[src/rtl/shreg_seq.sv]
// Command sequencer for an external WIDTH-bit universal shift register: runs load/shift/rotate
// commands one step per cycle. Optional abort port pair enabled by `define SHREG_SEQ_ABORT_EN.
module shreg_seq #(
  parameter int WIDTH = 8,
  parameter int CNT_W = 4
) (
  input  logic             clk,
  input  logic             nrst,
  input  logic             cmd_valid,
  output logic             cmd_ready,
  input  logic [2:0]       cmd_op,
  input  logic [CNT_W-1:0] cmd_cnt,
  input  logic             cmd_fill,
  input  logic [WIDTH-1:0] cmd_data,
  output logic             sr_l,
  output logic             sr_r,
  output logic             sr_i,
  output logic [WIDTH-1:0] sr_d,
  input  logic [WIDTH-1:0] sr_q,
  output logic             so,
  output logic             so_valid,
  output logic             done,
  output logic             err,
  output logic [WIDTH-1:0] result
`ifdef SHREG_SEQ_ABORT_EN
  ,
  input  logic             abort,
  output logic             aborted
`endif
);

  typedef enum logic [1:0] {
    IDLE = 2'd0,
    EXEC = 2'd1,
    DONE = 2'd2
  } state_e;

  typedef enum logic [2:0] {
    OP_ILL0 = 3'd0,
    OP_LOAD = 3'd1,
    OP_SHU  = 3'd2,
    OP_SHD  = 3'd3,
    OP_ROU  = 3'd4,
    OP_ROD  = 3'd5,
    OP_ASD  = 3'd6,
    OP_ILL7 = 3'd7
  } op_e;

  state_e           state_q, state_d;
  op_e              op_q, op_d, new_op;
  logic [CNT_W-1:0] step_q, step_d;
  logic             fill_q, fill_d;
  logic [WIDTH-1:0] data_q, data_d;
  logic [WIDTH-1:0] result_q, result_d;
  logic             aborted_q, aborted_d;
  logic             abort_now;
  logic             new_legal;

`ifdef SHREG_SEQ_ABORT_EN
  assign abort_now = abort;
  assign aborted   = (state_q == DONE) && aborted_q;
`else
  assign abort_now = 1'b0;
`endif

  assign new_op    = op_e'(cmd_op);
  assign new_legal = (new_op != OP_ILL0) && (new_op != OP_ILL7);
  assign result    = result_q;

  always_comb begin
    // NOTE: every output and next-state gets a default first, so no path can infer a latch.
    state_d   = state_q;
    op_d      = op_q;
    step_d    = step_q;
    fill_d    = fill_q;
    data_d    = data_q;
    result_d  = result_q;
    aborted_d = aborted_q;
    cmd_ready = 1'b0;
    sr_l      = 1'b0;
    sr_r      = 1'b0;
    sr_i      = 1'b0;
    sr_d      = '0;
    so        = 1'b0;
    so_valid  = 1'b0;
    done      = 1'b0;
    err       = 1'b0;

    case (state_q)
      IDLE: begin
        cmd_ready = 1'b1;
        if (cmd_valid) begin
          op_d      = new_op;
          step_d    = (new_op == OP_LOAD) ? CNT_W'(1) : cmd_cnt;
          fill_d    = cmd_fill;
          data_d    = cmd_data;
          aborted_d = 1'b0;
          if (new_legal && (new_op == OP_LOAD || cmd_cnt != '0)) state_d = EXEC;
          else                                                    state_d = DONE;
        end
      end

      EXEC: begin
        if (abort_now) begin
          // Hold this cycle; the register keeps its partially shifted value.
          aborted_d = 1'b1;
          state_d   = DONE;
        end else begin
          so_valid = (op_q != OP_LOAD);
          case (op_q)
            OP_LOAD: begin sr_l = 1'b1; sr_r = 1'b1; sr_d = data_q; end
            OP_SHU:  begin sr_r = 1'b1; sr_i = fill_q;       so = sr_q[WIDTH-1]; end
            OP_SHD:  begin sr_l = 1'b1; sr_i = fill_q;       so = sr_q[0];       end
            OP_ROU:  begin sr_r = 1'b1; sr_i = sr_q[WIDTH-1]; so = sr_q[WIDTH-1]; end
            OP_ROD:  begin sr_l = 1'b1; sr_i = sr_q[0];       so = sr_q[0];       end
            OP_ASD:  begin sr_l = 1'b1; sr_i = sr_q[WIDTH-1]; so = sr_q[0];       end
            default: so_valid = 1'b0;
          endcase
          step_d = step_q - 1'b1;
          if (step_q <= CNT_W'(1)) state_d = DONE;
        end
      end

      DONE: begin
        done     = 1'b1;
        err      = (op_q == OP_ILL0) || (op_q == OP_ILL7);
        result_d = sr_q;
        state_d  = IDLE;
      end

      default: state_d = IDLE;
    endcase
  end

  always_ff @(posedge clk or negedge nrst) begin
    if (!nrst) begin
      state_q   <= IDLE;
      op_q      <= OP_ILL0;
      step_q    <= '0;
      fill_q    <= 1'b0;
      data_q    <= '0;
      result_q  <= '0;
      aborted_q <= 1'b0;
    end else begin
      // NOTE: state registers use non-blocking assignments so all of them update from pre-edge values.
      state_q   <= state_d;
      op_q      <= op_d;
      step_q    <= step_d;
      fill_q    <= fill_d;
      data_q    <= data_d;
      result_q  <= result_d;
      aborted_q <= aborted_d;
    end
  end

endmodule
[config.mk]
export PLATFORM = asap7
export DESIGN_NAME = shreg_seq
export DESIGN_NICKNAME = d
export VERILOG_FILES = /design/src/rtl/shreg_seq.sv
export SDC_FILE = /design/constraint.sdc
export NUM_CORES = 1
export LEC_CHECK = 0
export ABC_CLOCK_PERIOD_IN_PS = 650
export BUFFER_PORTS_ARGS = -buffer_cell BUFx2_ASAP7_75t_R
export CAP_MARGIN = 15
export CORE_ASPECT_RATIO = 1.75
export CORE_MARGIN = 1
export CORE_UTILIZATION = 55
export CORNER = TC
export CTS_BUF_LIST = BUFx16f_ASAP7_75t_R
export DETAILED_ROUTE_END_ITERATION = 10
export PLACE_DENSITY = 0.94
export SLEW_MARGIN = 25
export SYNTH_ARGS = -nofsm -noshare
export SYNTH_HDL_FRONTEND = slang
export SYNTH_SLANG_ARGS = --single-unit
[constraint.sdc]
# times in ps, capacitances in fF
create_clock -name clk -period 650 [get_ports clk]
set_input_delay 130 -clock clk [delete_from_list [all_inputs] [get_ports clk]]
set_output_delay 130 -clock clk [all_outputs]
set_load 5 [all_outputs]
[asap7_excerpts/config.mk]
# Excerpt of asap7/config.mk
# The design's config.mk overrides what is set with ?=.
export DONT_USE_CELLS          = *x1p*_ASAP7* *xp*_ASAP7*
export DONT_USE_CELLS          += SDF* ICG*
export PLACE_DENSITY ?= 0.60
export MIN_ROUTING_LAYER       ?= M2
export MIN_CLK_ROUTING_LAYER   ?= M4
export MAX_ROUTING_LAYER       ?= M7
[asap7_excerpts/tech.lef]
# Excerpt of asap7/lef/asap7_tech_1x_201209.lef
LAYER M2
  TYPE ROUTING ;
  DIRECTION HORIZONTAL ;
  WIDTH 0.018 ;
  PITCH 0.045 0.036 ;
END M2
LAYER M3
  TYPE ROUTING ;
  DIRECTION VERTICAL ;
  PITCH 0.036 ;
  WIDTH 0.018 ;
END M3
LAYER M4
  TYPE ROUTING ;
  DIRECTION HORIZONTAL ;
  PITCH 0.048 ;
  WIDTH 0.024 ;
END M4
LAYER M5
  TYPE ROUTING ;
  DIRECTION VERTICAL ;
  PITCH 0.048 ;
  WIDTH 0.024 ;
END M5
LAYER M6
  TYPE ROUTING ;
  DIRECTION HORIZONTAL ;
  PITCH 0.064 ;
  WIDTH 0.032 ;
END M6
LAYER M7
  TYPE ROUTING ;
  DIRECTION VERTICAL ;
  PITCH 0.064 ;
  WIDTH 0.032 ;
  TYPE ROUTING ;
  DIRECTION VERTICAL ;
END M7
# Excerpt of asap7/lef/asap7sc7p5t_28_R_1x_220121a.lef
SITE asap7sc7p5t
  CLASS CORE ;
  SIZE 0.054 BY 0.270 ;
END asap7sc7p5t
[asap7_excerpts/setRC.tcl]
# Excerpt of asap7/setRC.tcl
# Resistance in kohm and capacitance in fF, per um of wire. Final timing uses extracted values instead.
set_layer_rc -layer M2 -resistance 4.62311E-02 -capacitance 1.84542E-01
set_layer_rc -layer M3 -resistance 3.63251E-02 -capacitance 1.53955E-01
set_layer_rc -layer M4 -resistance 2.03083E-02 -capacitance 1.89434E-01
set_layer_rc -layer M5 -resistance 1.93005E-02 -capacitance 1.71593E-01
set_layer_rc -layer M6 -resistance 1.18619E-02 -capacitance 1.76146E-01
set_layer_rc -layer M7 -resistance 1.25311E-02 -capacitance 1.47030E-01
set_wire_rc -signal -resistance 3.23151E-02 -capacitance 1.73323E-01
set_wire_rc -clock -resistance 5.13971E-02 -capacitance 1.44549E-01
[asap7_excerpts/cells.lib]
/* Parts of the Liberty data used for synthesis and timing (excerpt, values as in the source).
   Cells: for some kinds of gate, the type with the most total area after synthesis of run 1. It
   also covers part of the worst setup path after synthesis of run 1. Delay tables are given for
   some arcs of that path. Of an arc's conditions, only those that set its delay on the path are
   kept. All files have the units and conditions of the first. Everything else is left out. */
/* asap7/lib/NLDM/asap7sc7p5t_AO_RVT_TT_nldm_211120.lib.gz */
library (asap7sc7p5t_AO_RVT_TT_nldm_211120) {
  delay_model : table_lookup;
  capacitive_load_unit (1,ff);
  leakage_power_unit : "1pW";
  time_unit : "1ps";
  voltage_unit : "1V";
  nom_temperature : 25;
  nom_voltage : 0.7;
  operating_conditions (PVT_0P7V_25C) {
    process : 1;
    temperature : 25;
    voltage : 0.7;
  }
  lu_table_template (delay_template_7x7_x1) {
    variable_1 : input_net_transition;
    variable_2 : total_output_net_capacitance;
  }
  cell (AO21x1_ASAP7_75t_R) {
    area : 0.08748;
    leakage_power () {
      value : 121.333;
    }
    pin (Y) {
      direction : output;
      function : "(A1 * A2) + (B)";
      timing () {
        related_pin : "B";
        timing_sense : positive_unate;
        timing_type : combinational;
        when : "(!A1 * A2)";
        cell_fall (delay_template_7x7_x1) {
          index_1 ("5, 10, 20, 40, 80, 160, 320");
          index_2 ("0.72, 1.44, 2.88, 5.76, 11.52, 23.04, 46.08");
          values ( \
            "20.81, 23.8612, 29.1279, 38.7999, 57.5879, 94.9455, 169.559", \
            "22.0584, 25.1099, 30.3734, 40.0511, 58.8442, 96.2096, 170.819", \
            "24.6174, 27.6486, 32.9208, 42.6057, 61.4042, 98.7667, 173.379", \
            "28.9417, 32.0751, 37.433, 47.1668, 65.987, 103.329, 177.942", \
            "35.149, 38.4277, 43.9538, 53.8348, 72.8262, 110.203, 184.794", \
            "44.1108, 47.6239, 53.3742, 63.4855, 82.4563, 120.003, 194.66", \
            "57.3373, 61.3034, 67.5283, 77.9373, 96.9572, 134.506, 209.271" \
          );
        }
      }
    }
    pin (A1) {
      direction : input;
      capacitance : 0.556025;
    }
    pin (A2) {
      direction : input;
      capacitance : 0.57002;
    }
    pin (B) {
      direction : input;
      capacitance : 0.570737;
    }
  }
  cell (AO32x1_ASAP7_75t_R) {
    area : 0.11664;
    pin (Y) {
      direction : output;
      function : "(A1 * A2 * A3) + (B1 * B2)";
      timing () {
        related_pin : "B2";
        timing_sense : positive_unate;
        timing_type : combinational;
        when : "(A1 * A2 * !A3 * B1)";
        cell_fall (delay_template_7x7_x1) {
          index_1 ("5, 10, 20, 40, 80, 160, 320");
          index_2 ("0.72, 1.44, 2.88, 5.76, 11.52, 23.04, 46.08");
          values ( \
            "28.6414, 32.1138, 37.8189, 47.9293, 66.9643, 104.47, 179.219", \
            "30.1156, 33.5554, 39.3002, 49.4119, 68.4607, 105.965, 180.709", \
            "33.2229, 36.674, 42.4203, 52.5362, 71.5916, 109.096, 183.842", \
            "39.9461, 43.3726, 49.0534, 59.1734, 78.2181, 115.872, 190.66", \
            "50.4957, 54.0789, 59.9795, 70.2046, 89.2838, 126.811, 201.546", \
            "65.193, 69.0687, 75.1756, 85.5626, 104.737, 142.461, 217.266", \
            "85.2329, 89.6443, 96.2307, 106.996, 126.301, 163.885, 239.143" \
          );
        }
      }
    }
    pin (A1) {
      direction : input;
      capacitance : 0.502399;
    }
    pin (A2) {
      direction : input;
      capacitance : 0.416872;
    }
    pin (A3) {
      direction : input;
      capacitance : 0.465327;
    }
    pin (B1) {
      direction : input;
      capacitance : 0.443051;
    }
    pin (B2) {
      direction : input;
      capacitance : 0.401133;
    }
  }
}
/* asap7/lib/NLDM/asap7sc7p5t_SEQ_RVT_TT_nldm_220123.lib */
library (asap7sc7p5t_SEQ_RVT_TT_nldm_220123) {
  cell (DFFASRHQNx1_ASAP7_75t_R) {
    area : 0.37908;
    leakage_power () {
      value : 288.555;
    }
    pin (QN) {
      direction : output;
      function : "IQN";
    }
    pin (CLK) {
      direction : input;
      capacitance : 0.462899;
    }
    pin (D) {
      direction : input;
      capacitance : 0.561679;
    }
    pin (RESETN) {
      direction : input;
      capacitance : 0.73979;
    }
    pin (SETN) {
      direction : input;
      capacitance : 1.07945;
    }
    ff (IQN,IQNN) {
      clear : "!SETN";
      clocked_on : "CLK";
      next_state : "!D";
      preset : "!RESETN";
    }
  }
}
/* asap7/lib/NLDM/asap7sc7p5t_SIMPLE_RVT_TT_nldm_211120.lib.gz */
library (asap7sc7p5t_SIMPLE_RVT_TT_nldm_211120) {
  lu_table_template (delay_template_7x7_x1) {
    variable_1 : input_net_transition;
    variable_2 : total_output_net_capacitance;
  }
  cell (AND2x2_ASAP7_75t_R) {
    area : 0.08748;
    leakage_power () {
      value : 149.786;
    }
    pin (Y) {
      direction : output;
      function : "(A * B)";
      timing () {
        related_pin : "B";
        timing_sense : positive_unate;
        timing_type : combinational;
        cell_fall (delay_template_7x7_x1) {
          index_1 ("5, 10, 20, 40, 80, 160, 320");
          index_2 ("1.44, 2.88, 5.76, 11.52, 23.04, 46.08, 92.16");
          values ( \
            "19.0076, 22.1021, 27.4, 37.0981, 55.9564, 93.4625, 168.359", \
            "20.6979, 23.8095, 29.1045, 38.8141, 57.6798, 95.1968, 170.106", \
            "24.3725, 27.4639, 32.7735, 42.4365, 61.305, 98.8263, 173.737", \
            "30.8326, 34.0313, 39.3245, 49.0644, 67.8802, 105.382, 180.273", \
            "39.9316, 43.3393, 48.9381, 58.8166, 77.7734, 115.191, 190.062", \
            "52.7046, 56.5145, 62.5248, 72.6568, 91.5942, 129.17, 203.843", \
            "70.514, 74.9035, 81.5415, 92.181, 111.274, 148.692, 223.792" \
          );
        }
      }
    }
    pin (A) {
      direction : input;
      capacitance : 0.483326;
    }
    pin (B) {
      direction : input;
      capacitance : 0.526322;
    }
  }
  cell (NOR2x1_ASAP7_75t_R) {
    area : 0.08748;
    leakage_power () {
      value : 82.0628;
    }
    pin (Y) {
      direction : output;
      function : "(!A * !B)";
    }
    pin (A) {
      direction : input;
      capacitance : 1.00136;
    }
    pin (B) {
      direction : input;
      capacitance : 1.01718;
    }
  }
}
# Word-level counts from Yosys, hierarchy flattened
# Index checks and enable logic that the tools add are counted.
# word_totals
ff_bits	26
inputBits	27
out_inout_bits	24
wordCells	63
# op_classes
n_addsub	1
magnitude_cmp	1
n_eq_ne	14
mux	22
n_reduce_logical	19
# op_table
op	n
8-bit two-way mux	2
3-bit equality test (second input constant)	4
1-bit two-way mux	11
4-bit two-way mux	2
4-bit one-hot mux with 2 select lines	1
3-bit by 1-bit equality test with 1-bit output (second input constant)	2
3-bit by 2-bit equality test with 1-bit output (second input constant)	2
2-bit two-way mux	3
2-bit AND reduction	3
2-bit OR reduction	3
3-bit OR reduction	2
6-bit OR reduction	1
4-bit by 1-bit less-or-equal comparator with 1-bit output (second input constant)	1
2-bit != test (second input constant)	2
2-bit one-hot mux with 2 select lines	1
4-bit nonzero test	1
4-bit OR reduction	1
4-bit by 1-bit subtractor with 4-bit output (second input constant)	1
3-bit zero test	1
3-bit by 1-bit != test with 1-bit output (second input constant)	1
3-bit != test (second input constant)	1
1-bit one-hot mux with 3 select lines	1
3-bit nonzero test	1
2-bit by 1-bit equality test with 1-bit output (second input constant)	1
other kinds (6)	8

# Logic depth before layout (Yosys ltp)
# Gate-level depths: netlist of run 1.
# depth
ltp_word	6
ltp_mapped	6
mapped_depth_nobuf	4

# Worst setup path after synthesis of run 1
# Ideal clock, no wire load.
# synth_timing
path_kind	input port to output port
from	input sr_q[7]
to	output so
t_arrival_ps	225.7
t_required_ps	520.0
setup_slack_ps	294.3
cell_stages	4
path_buffers	0
cell_sequence	AND2x2 AO21x1 AO32x1 AND2x2
# synth_between
elab_chain_cells	2
# synth_rtl
item	line	rtl
start, declared	19	input logic [WIDTH-1:0] sr_q,
1-bit one-hot mux with 2 select lines	110	case (op_q)
1-bit two-way mux	89	case (state_q)
end, declared	20	output logic so,
# Every way passes these cells.

# Worst setup path in the final report of run 1
# layout_timing
from	register state_q[1]
to	output sr_d[4]
# layout_between
elab_chain_cells	2
# layout_rtl
item	line	rtl
start, declared	49	state_e state_q, state_d;
start signal, assigned	146	state_q <= state_d;
2-bit by 1-bit equality test with 1-bit output	89	
8-bit two-way mux	89	
end, declared	18	output logic [WIDTH-1:0] sr_d,
# Every way passes these cells.

# The excerpt's cells in the synthesized netlist of run 1
# synth_cells_by_type
lib_cell	n	area_um2
DFFASRHQNx1	26	9.856
NOR2x1	30	2.624
AO21x1	16	1.400
AND2x2	9	0.787
AO32x1	5	0.583
types not in the excerpt (22)	70	6.342
all cells	156	21.593

# Slew, load and delay along the worst setup path after synthesis of run 1
# Ideal clock, no wire load.
# synth_launch
path_kind	input port to output port
input_arrival_ps	130.0
# synth_path_arcs
lib_cell	pins	edge_in_out	input_transition_ps	output_load_fF	arc_delay_ps
AND2x2	B -> Y	fall -> fall	0.0	1.67	17.8
AO21x1	B -> Y	fall -> fall	11.9	0.40	21.2
AO32x1	B2 -> Y	fall -> fall	8.4	0.53	28.7
AND2x2	B -> Y	fall -> fall	10.8	5.00	28.0
# synth_capture
t_arrival_ps	225.7
t_required_ps	520.0
setup_slack_ps	294.3

==> results of run 1 <==
-- metrics by stage --
stage | util [%] | worst slack, ps | instance area [µm²]
floorplan | - | 294.3 | 22.69
global placement | 71.00 | 255.9 | 27.02
detailed placement | 71.00 | 255.0 | 27.02
CTS | 73.68 | 228.5 | 28.04
global route | 74.44 | 217.5 | 28.33
finish | 74.44 | 228.0 | 28.33
-- logic make-up after synthesis --
logic type / count (synthesis) / share of synthesized area, %
simple gates: 57 / 23.43
compound gates: 44 / 21.34
buf+inv: 27 / 8.643
flops: 26 / 45.64
xor+xnor: 1 / 0.7427
other cells: 1 / 0.2026
-- routing by layer --
metal / GRT usage [%] / routed length (µm) / vias up
M7: 0 / 0 / -
M6: 0 / 0 / 0
M5: 3.927 / 29 / 0
M4: 2.592 / 37 / 34
M3: 14.97 / 217 / 103
M2: 14.18 / 120 / 850
M1: - / - / 630
-- power by group --
part	switching [mW]	internal, mW
sequential	0.0278	0.0811
clock	0.0163	0.0324
combinational	0.0833	0.0708
total	0.127	0.184
-- sequential cells by signal, indices dropped and copies added, names as in the netlist --
register and count:
data_q 8, fill_q 1, op_q 3, result 8, state_q 2, step_q 4
-- final cells by class --
type,instances,area share (%)
clock buffer,3,3.397
tap,60,6.176
timing repair buffer,52,13.90
tie,26,4.014
clock inverter,1,0.2059
sequential,26,34.79
multi-input combinational,102,34.69
inverter,18,2.831
-- worst max path at each step --
stage                          to        from
final                     sr_d[4]  state_q[1]
after global routing      sr_d[5]  state_q[1]
after CTS                 sr_d[4]  state_q[1]
after global placement         so     sr_q[7]
after floorplan                so     sr_q[7]
after detailed placement       so     sr_q[7]
-- layout by cell type, fill, tap and decap left out, types with 4 or more instances in the layout --
cell type    Yosys  layout
TIEHIx1          1      26
INVx1           17      17
OR3x1            5       5
AND2x2           9       9
AO21x2           8       8
BUFx2            1      50
NOR2x1          30      30
AOI21x1          4       4
DFFASRHQNx1     26      26
AND3x1           7       7
AO21x1          16      16
AO32x1           5       5
-- critical path, cell delays in order (launching register included) --
cell         delay (ps)
DFFASRHQNx1          97
NAND2x1              42
OR3x1                58
NOR2x1               22
BUFx2                32
==> impl_metrics.toml, run 1 <==
[die]
initial_core_util_pct = 56.74
dieArea_um2 = 69.30
core_um2 = 38.05
die_x_um = 6.736
ios = 51
die_h_um = 10.29
rows = 30

[yosys]
synth.top_cell.area_share_pct = 45.64
syn-instance-count = 156
synth_area_leaders = "DFFASRHQNx1 46%, NOR2x1 12%, AO21x1 6.5%"
synth_top_area_cell = "DFFASRHQNx1"
yosysMostFrequentCell = "NOR2x1"
ys_types = 27
yosysSeqAreaShare_pct = 45.64
yosys_warnings = 1
postSynth.asyncResetShare_pct = 100.0
synthFlopType = "DFFASRHQNx1"
syn_area_um2 = 21.59
syn_area_per_cell_um2 = 0.1384
synth_commonest_cells = "30 x NOR2x1, 26 x DFFASRHQNx1, 17 x INVx1, 16 x AO21x1, 9 x AND2x2"
synth-seq-cells = 26

[power]
finalPower_mw = 0.3118
power.density_mw_per_mm2 = 11010
ir_drop_mv = 3.948
leakagePower_nw = 18.82

[min_path]
hold-path-cell-count = 1
hp-class = "register to register"
hold_start = "step_q[2]"
hold_end = "step_q[2]"

[sta]
clock-skew-final_ps = 2.114
period_needed_ps = 422.0
slew_headroom_pct = 65.08
worst_pin_slew_ps = 111.7
drv_slew = 0
rsz0062_at_grt = "no"
setup_viol = 0
fin_tns_setup_ps = 0
hold_ws_ps = 71.45
period_share_pct = 64.93
final-hold-violation-count = 0
fmax_mhz = 2370

[global_route]
grt_pass1_vias = 1514
grt_pass1_wl_um = 655
grt_max_degree = 28
groute.usage.overall_pct = 7.310
grt.overflow.total = 0

[finish]
regArea_um2 = 9.856
diodes = 0
multi_input_area_um2 = 9.827
final_layout_size_suffix_gt1_share_pct = 35.96
final_cells = 288
n_fill_cell = 224
fin_nets = 256
syn_to_final_growth_pct = 31.19

[critical_path]
r2r-start = "state_q[1]"
r2r-end = "data_q[4]"
r2r_setup_slack_ps = 367
cp-start-kind = "register"
arrival_ps = 292
cp_max_fo = 10
criticalPathCategory = "register to output pin"
crit_required_ps = 520
endpoint_kind = "output pin"
reg2regPathDepth = 5

[clocking]
cts_root_buf = "BUFx16f"
post_cts_resized = 0
cts_sinks = 26
clockBufferDepth = 2
cts_max_level = 1
cts_made_buffers = 3
cts_tree = "built"
postCtsHoldBufs = 0
postCtsSetupRepairBufs = 0
clk_latency_ps = 37
clk_pin_slew_ps = 12

[routing]
drc = 0
wl_per_cell_um = 1.406
ant_nets = 0
vias = 1617
drt_iter0_drc = 40
drtPass1Iterations = 3
wl_um = 405
avgViaCountPerCell = 5.615

[flow_run]
max-cap-violations = 0

[placed_design]
place.detailed.hpwl_um = 322.5
io_buffers = 50
dp.cells = 282
gp_congestion = 0.4915

[status]
run_status = "finished clean"
Note: power is estimated with default switching activity, not from simulation.
==> run 2, diff against run 1 <==
--- a/config.mk
+++ b/config.mk
@@ -5,16 +5,17 @@
 export SDC_FILE = /design/constraint.sdc
 export NUM_CORES = 1
 export LEC_CHECK = 0
-export ABC_CLOCK_PERIOD_IN_PS = 650
+export ABC_AREA = 1
+export ABC_CLOCK_PERIOD_IN_PS = 420
 export BUFFER_PORTS_ARGS = -buffer_cell BUFx2_ASAP7_75t_R
 export CAP_MARGIN = 15
 export CORE_ASPECT_RATIO = 1.75
 export CORE_MARGIN = 1
-export CORE_UTILIZATION = 55
+export CORE_UTILIZATION = 53
 export CORNER = TC
 export CTS_BUF_LIST = BUFx16f_ASAP7_75t_R
 export DETAILED_ROUTE_END_ITERATION = 10
-export PLACE_DENSITY = 0.94
+export PLACE_DENSITY = 0.9
 export SLEW_MARGIN = 25
 export SYNTH_ARGS = -nofsm -noshare
 export SYNTH_HDL_FRONTEND = slang
==> constraint.sdc (replaced) <==
# times in ps, capacitances in fF
create_clock -name clk -period 420 [get_ports clk]
set_input_delay 84 -clock clk [delete_from_list [all_inputs] [get_ports clk]]
set_output_delay 84 -clock clk [all_outputs]
set_load 5 [all_outputs]
==> impl_metrics.toml, run 2 <==
[sta]
setup_viol = 0
worst_pin_slew_ps = 112.4
fmax_mhz = 2909
clock-skew-final_ps = 1.731
drv_slew = 0
fin_tns_setup_ps = 0
final-hold-violation-count = 0
period_needed_ps = 343.7
period_share_pct = 81.84
rsz0062_at_grt = "no"
slew_headroom_pct = 64.87

[finish]
diodes = 0
syn_to_final_growth_pct = 28.69
utilization_pct = 70.07
final_area_um2 = 30.08
fin_nets = 275
layout_commonest_cell = "BUFx2"
regArea_um2 = 9.856
multi_input_area_um2 = 11.23
final_cells = 310
final_layout_size_suffix_gt1_share_pct = 31.71
mostFrequentLayoutCells = "50 x BUFx2, 26 x DFFASRHQNx1, 26 x TIEHIx1"
n_fill_cell = 255

[clocking]
postCtsHoldBufs = 0
cts_tree = "built"
post_cts_resized = 0
clk_latency_ps = 37
cts_max_level = 1
cts_made_buffers = 3
cts_root_buf = "BUFx16f"
postCtsSetupRepairBufs = 0
clockBufferDepth = 2
cts_sinks = 26
clk_pin_slew_ps = 11

[critical_path]
endpoint_kind = "output pin"
criticalPathCategory = "register to output pin"
r2r-end = "step_q[3]"
cp_max_fo = 10
reg2regPathDepth = 6
r2r_setup_slack_ps = 180
slowest_stage = "DFFASRHQNx1"
path_common_cell = "INVx1"
slowest_delay_ps = 75
arrival_ps = 260
r2r-start = "state_q[1]"
startpoint = "op_q[0]"
cp-start-kind = "register"
crit_required_ps = 336
worstPathCellList = "INVx1 -> NAND2x1 -> NOR2x2 -> INVx1 -> AOI21x1 -> BUFx2"

[yosys]
synth_commonest_cells = "26 x DFFASRHQNx1, 25 x INVx1, 19 x NOR2x1, 18 x AND3x1, 18 x AO21x1"
synth.top_cell.area_share_pct = 42.17
postSynth.asyncResetShare_pct = 100.0
syn_area_um2 = 23.37
ys_types = 28
yosysSeqAreaShare_pct = 42.17
synth-seq-cells = 26
synth_area_leaders = "DFFASRHQNx1 42%, NOR2x1 7.1%, AND3x1 6.7%"
synthFlopType = "DFFASRHQNx1"
yosys_warnings = 1
yosysMostFrequentCell = "DFFASRHQNx1"
syn-instance-count = 175
synth_top_area_cell = "DFFASRHQNx1"
syn_area_per_cell_um2 = 0.1336

[placed_design]
place.detailed.hpwl_um = 352.1
dpl-instance-area_um2 = 29.12
dp.cells = 307
gp_congestion = 0.5014
io_buffers = 50

[routing]
wl_um = 441
top_layer_used = "M5"
vias = 1676
wl_m4_um = 39
wl_m3_um = 237
wl_per_cell_um = 1.423
drt_iter0_drc = 19
drtPass1Iterations = 2
drt-m2-wl_um = 139
drc = 0
ant_nets = 0
avgViaCountPerCell = 5.406

[die]
core_um2 = 42.92
rows = 32
dieArea_um2 = 75.69
initial_core_util_pct = 54.45
die_h_um = 10.78
ios = 51
die_x_um = 7.019

[global_route]
grt_pass1_wl_um = 725
grt.overflow.total = 0
groute.usage.overall_pct = 7.432
grt_max_degree = 27
grt_pass1_vias = 1709

[power]
power.density_mw_per_mm2 = 16930
leakagePower_nw = 19.84
ir_drop_mv = 7.115

[flow_run]
max-cap-violations = 0

[status]
run_status = "finished clean"

[min_path]
hp-class = "input port to async pin"
run 2: logic make-up after synthesis:
family / count (synthesis) / share of synthesized area, %
and+or+nand+nor: 67 / 27.64
AOI/OAI and AO/OA: 43 / 19.03
buffers and inverters: 36 / 9.607
DFF: 26 / 42.17
xor gates and xnor gates: 2 / 1.372
other: 1 / 0.1871
run 2: layer usage:
metal  up-vias  global-route usage, %
M1         673                      -
M2         891                  13.38
M3          87                  17.11
M4          25                  2.187
M5           0                  3.296
M6           0                      0
M7           -                      0
run 2: layout make-up:
| class | count | area share [%] |
|---|---|---|
| Clock buffer | 3 | 3.199 |
| Inverter | 29 | 4.605 |
| Multi-Input combinational cell | 112 | 37.32 |
| Sequential cell | 26 | 32.77 |
| Tap cell | 64 | 6.205 |
| Tie cell | 26 | 3.781 |
| Timing Repair Buffer | 50 | 12.12 |
run 2: worst max-delay path: cells and delay by family, from the launching register on:
| family | cells | cell delay [ps] |
|---|---|---|
| DFF | 1 | 75 |
| buffers and inverters | 3 | 76 |
| and+or+nand+nor | 2 | 58 |
| AOI/OAI and AO/OA | 1 | 12 |
run 2: how the worst max path moves through the flow:
| stage | end | slack (ps) | depth (start not counted) |
|---|---|---|---|
| floorplan | err | 135 | 5 |
| global placement | sr_l | 121 | 6 |
| detailed placement | sr_l | 118 | 6 |
| CTS | sr_l | 76 | 6 |
| global route | sr_l | 61 | 6 |
| finish | sr_l | 76 | 6 |
run 2: where the power goes:
group,internal (mW),switching (mW)
sequential,0.124,0.0343
clock,0.0496,0.0244
combinational,0.108,0.169
total,0.282,0.227
run 2: metrics by stage:
stage                     power, mW  hold slack, ps  setup slack [ps]
after floorplan              0.4034           62.10             135.3
after global placement       0.4327           67.20             121.5
after detailed placement     0.4363           67.24             117.7
after CTS                    0.5114           65.15             75.75
after global routing         0.5263           67.59             61.13
final                        0.5093           64.32             76.29
==> run 3, diff against run 2 <==
--- a/config.mk
+++ b/config.mk
@@ -6,16 +6,16 @@
 export NUM_CORES = 1
 export LEC_CHECK = 0
 export ABC_AREA = 1
-export ABC_CLOCK_PERIOD_IN_PS = 420
+export ABC_CLOCK_PERIOD_IN_PS = 300
 export BUFFER_PORTS_ARGS = -buffer_cell BUFx2_ASAP7_75t_R
 export CAP_MARGIN = 15
 export CORE_ASPECT_RATIO = 1.75
 export CORE_MARGIN = 1
-export CORE_UTILIZATION = 53
+export CORE_UTILIZATION = 48
 export CORNER = TC
 export CTS_BUF_LIST = BUFx16f_ASAP7_75t_R
 export DETAILED_ROUTE_END_ITERATION = 10
-export PLACE_DENSITY = 0.9
+export PLACE_DENSITY = 0.87
 export SLEW_MARGIN = 25
 export SYNTH_ARGS = -nofsm -noshare
 export SYNTH_HDL_FRONTEND = slang
==> constraint.sdc (replaced) <==
# times in ps, capacitances in fF
create_clock -name clk -period 300 [get_ports clk]
set_input_delay 60 -clock clk [delete_from_list [all_inputs] [get_ports clk]]
set_output_delay 60 -clock clk [all_outputs]
set_load 5 [all_outputs]
==> impl_metrics.toml, run 3 (synthesis gave the netlist of run 2 again) <==
[critical_path]
crit_required_ps = 240
cp_max_fo = 4
cp-start-kind = "register"
r2r_setup_slack_ps = 81
criticalPathCategory = "register to output pin"
r2r-end = "step_q[0]"
endpoint_kind = "output pin"
crit_path_end = "sr_r"
startpoint = "op_q[1]"
arrival_ps = 237
r2r-start = "state_q[0]"
reg2regPathDepth = 6

[flow_run]
max-cap-violations = 0

[clocking]
cts_tree = "built"
cts_made_buffers = 3
cts_sinks = 26
clk_pin_slew_ps = 11
cts_max_level = 1
cts_root_buf = "BUFx16f"
postCtsHoldBufs = 0
clockBufferDepth = 2
clk_latency_ps = 36

[die]
die_x_um = 7.274
dieArea_um2 = 81.69
initial_core_util_pct = 50.08
core_um2 = 46.67
ios = 51
die_h_um = 11.23
rows = 33

[sta]
period_needed_ps = 296.7
clock-skew-final_ps = 1.232
final-hold-violation-count = 0
worst_pin_slew_ps = 114.3
rsz0062_at_grt = "yes"
fmax_mhz = 3370
fin_ws_ps = 3.270
slew_headroom_pct = 64.29
hold_ws_ps = 40.24
setup_viol = 0
period_share_pct = 98.91
drv_slew = 0

[global_route]
grt_max_degree = 27
groute.usage.overall_pct = 6.851
grt_pass1_vias = 1723
grt.overflow.total = 0
grt_pass1_wl_um = 711

[routing]
vias = 1674
drt_iter0_drc = 14
wl_per_cell_um = 1.363
ant_nets = 0
drc = 0
wl_um = 436
wl_m4_um = 41
wl_m3_um = 232
drt-m2-wl_um = 129
drtPass1Iterations = 3
avgViaCountPerCell = 5.231

[finish]
final_cells = 320
syn_to_final_growth_pct = 32.75
layout_commonest_cell = "BUFx2"
utilization_pct = 66.48
mostFrequentLayoutCells = "46 x BUFx2, 26 x DFFASRHQNx1, 26 x TIEHIx1"
final_layout_size_suffix_gt1_share_pct = 33.86
diodes = 0
fin_nets = 283

[power]
leakagePower_nw = 21.28
power.density_mw_per_mm2 = 23880
ir_drop_mv = 11.54
finalPower_mw = 0.7410

[min_path]
hp-class = "input port to async pin"

[placed_design]
post-place-ws_ps = 28.91
place.detailed.hpwl_um = 351.3
gp_congestion = 0.5022
io_buffers = 50
dp.cells = 313

[status]
run_status = "finished clean"
[run 3: changes by cell type in the layout (fill, tap and decap cells not counted), sizes merged]
cell  change
BUF       +7
NOR2      +1
[run 3: routing by layer]
layer,share of wire [%],vias up,global-route usage [%]
M1,-,690,-
M2,30,870,12.16
M3,53,84,14.90
M4,9.4,30,2.571
M5,7.6,0,3.660
M6,0,0,0
M7,0,-,0
[run 3: report_power, final]
group	total (mW)	switching (mW)	internal [mW]
clock network	0.103	0.0340	0.0694
registers	0.210	0.0355	0.174
logic	0.428	0.254	0.174
[run 3: stage by stage]
stage | area, µm² | setup TNS [ps]
2_1_floorplan | 24.47 | 0
3_3_place_gp | 29.52 | 0
3_5_place_dp | 29.52 | 0
4_1_cts | 30.82 | 0
5_1_grt | 31.03 | -27.91
6_report | 31.03 | 0
[run 3: repair_timing]
item / in CTS / in global routing
pin swaps: 0 / 3
setup buffers: 3 / 0
cloned: 0 / 1
endpoints found under the setup margin: 11 / 12
gates resized for setup: 1 / 6
[run 3: cell type report]
cell class / count / area [µm²]
Fill cell: 251 / 15.64
Multi-Input combinational cell: 113 / 11.31
Sequential cell: 26 / 9.856
Timing Repair Buffer: 57 / 4.432
Tap cell: 66 / 1.925
Inverter: 29 / 1.400
Tie cell: 26 / 1.137
Clock buffer: 3 / 0.9623
[run 3: worst min path at each step]
stage	to	slack, ps	cells after the start
global placement	step_q[1]	65	1
finish	data_q[7]	40	1
floorplan	data_q[0]	39	0
detailed placement	step_q[1]	65	1
global route	data_q[4]	43	1
CTS	data_q[4]	42	1
[run 3: critical path, cell delays in order (launching register included)]
cell and delay, ps:
DFFASRHQNx1 73, BUFx6f 29, XOR2x2 36, AND2x2 20
OA21x2 22, BUFx6f 19
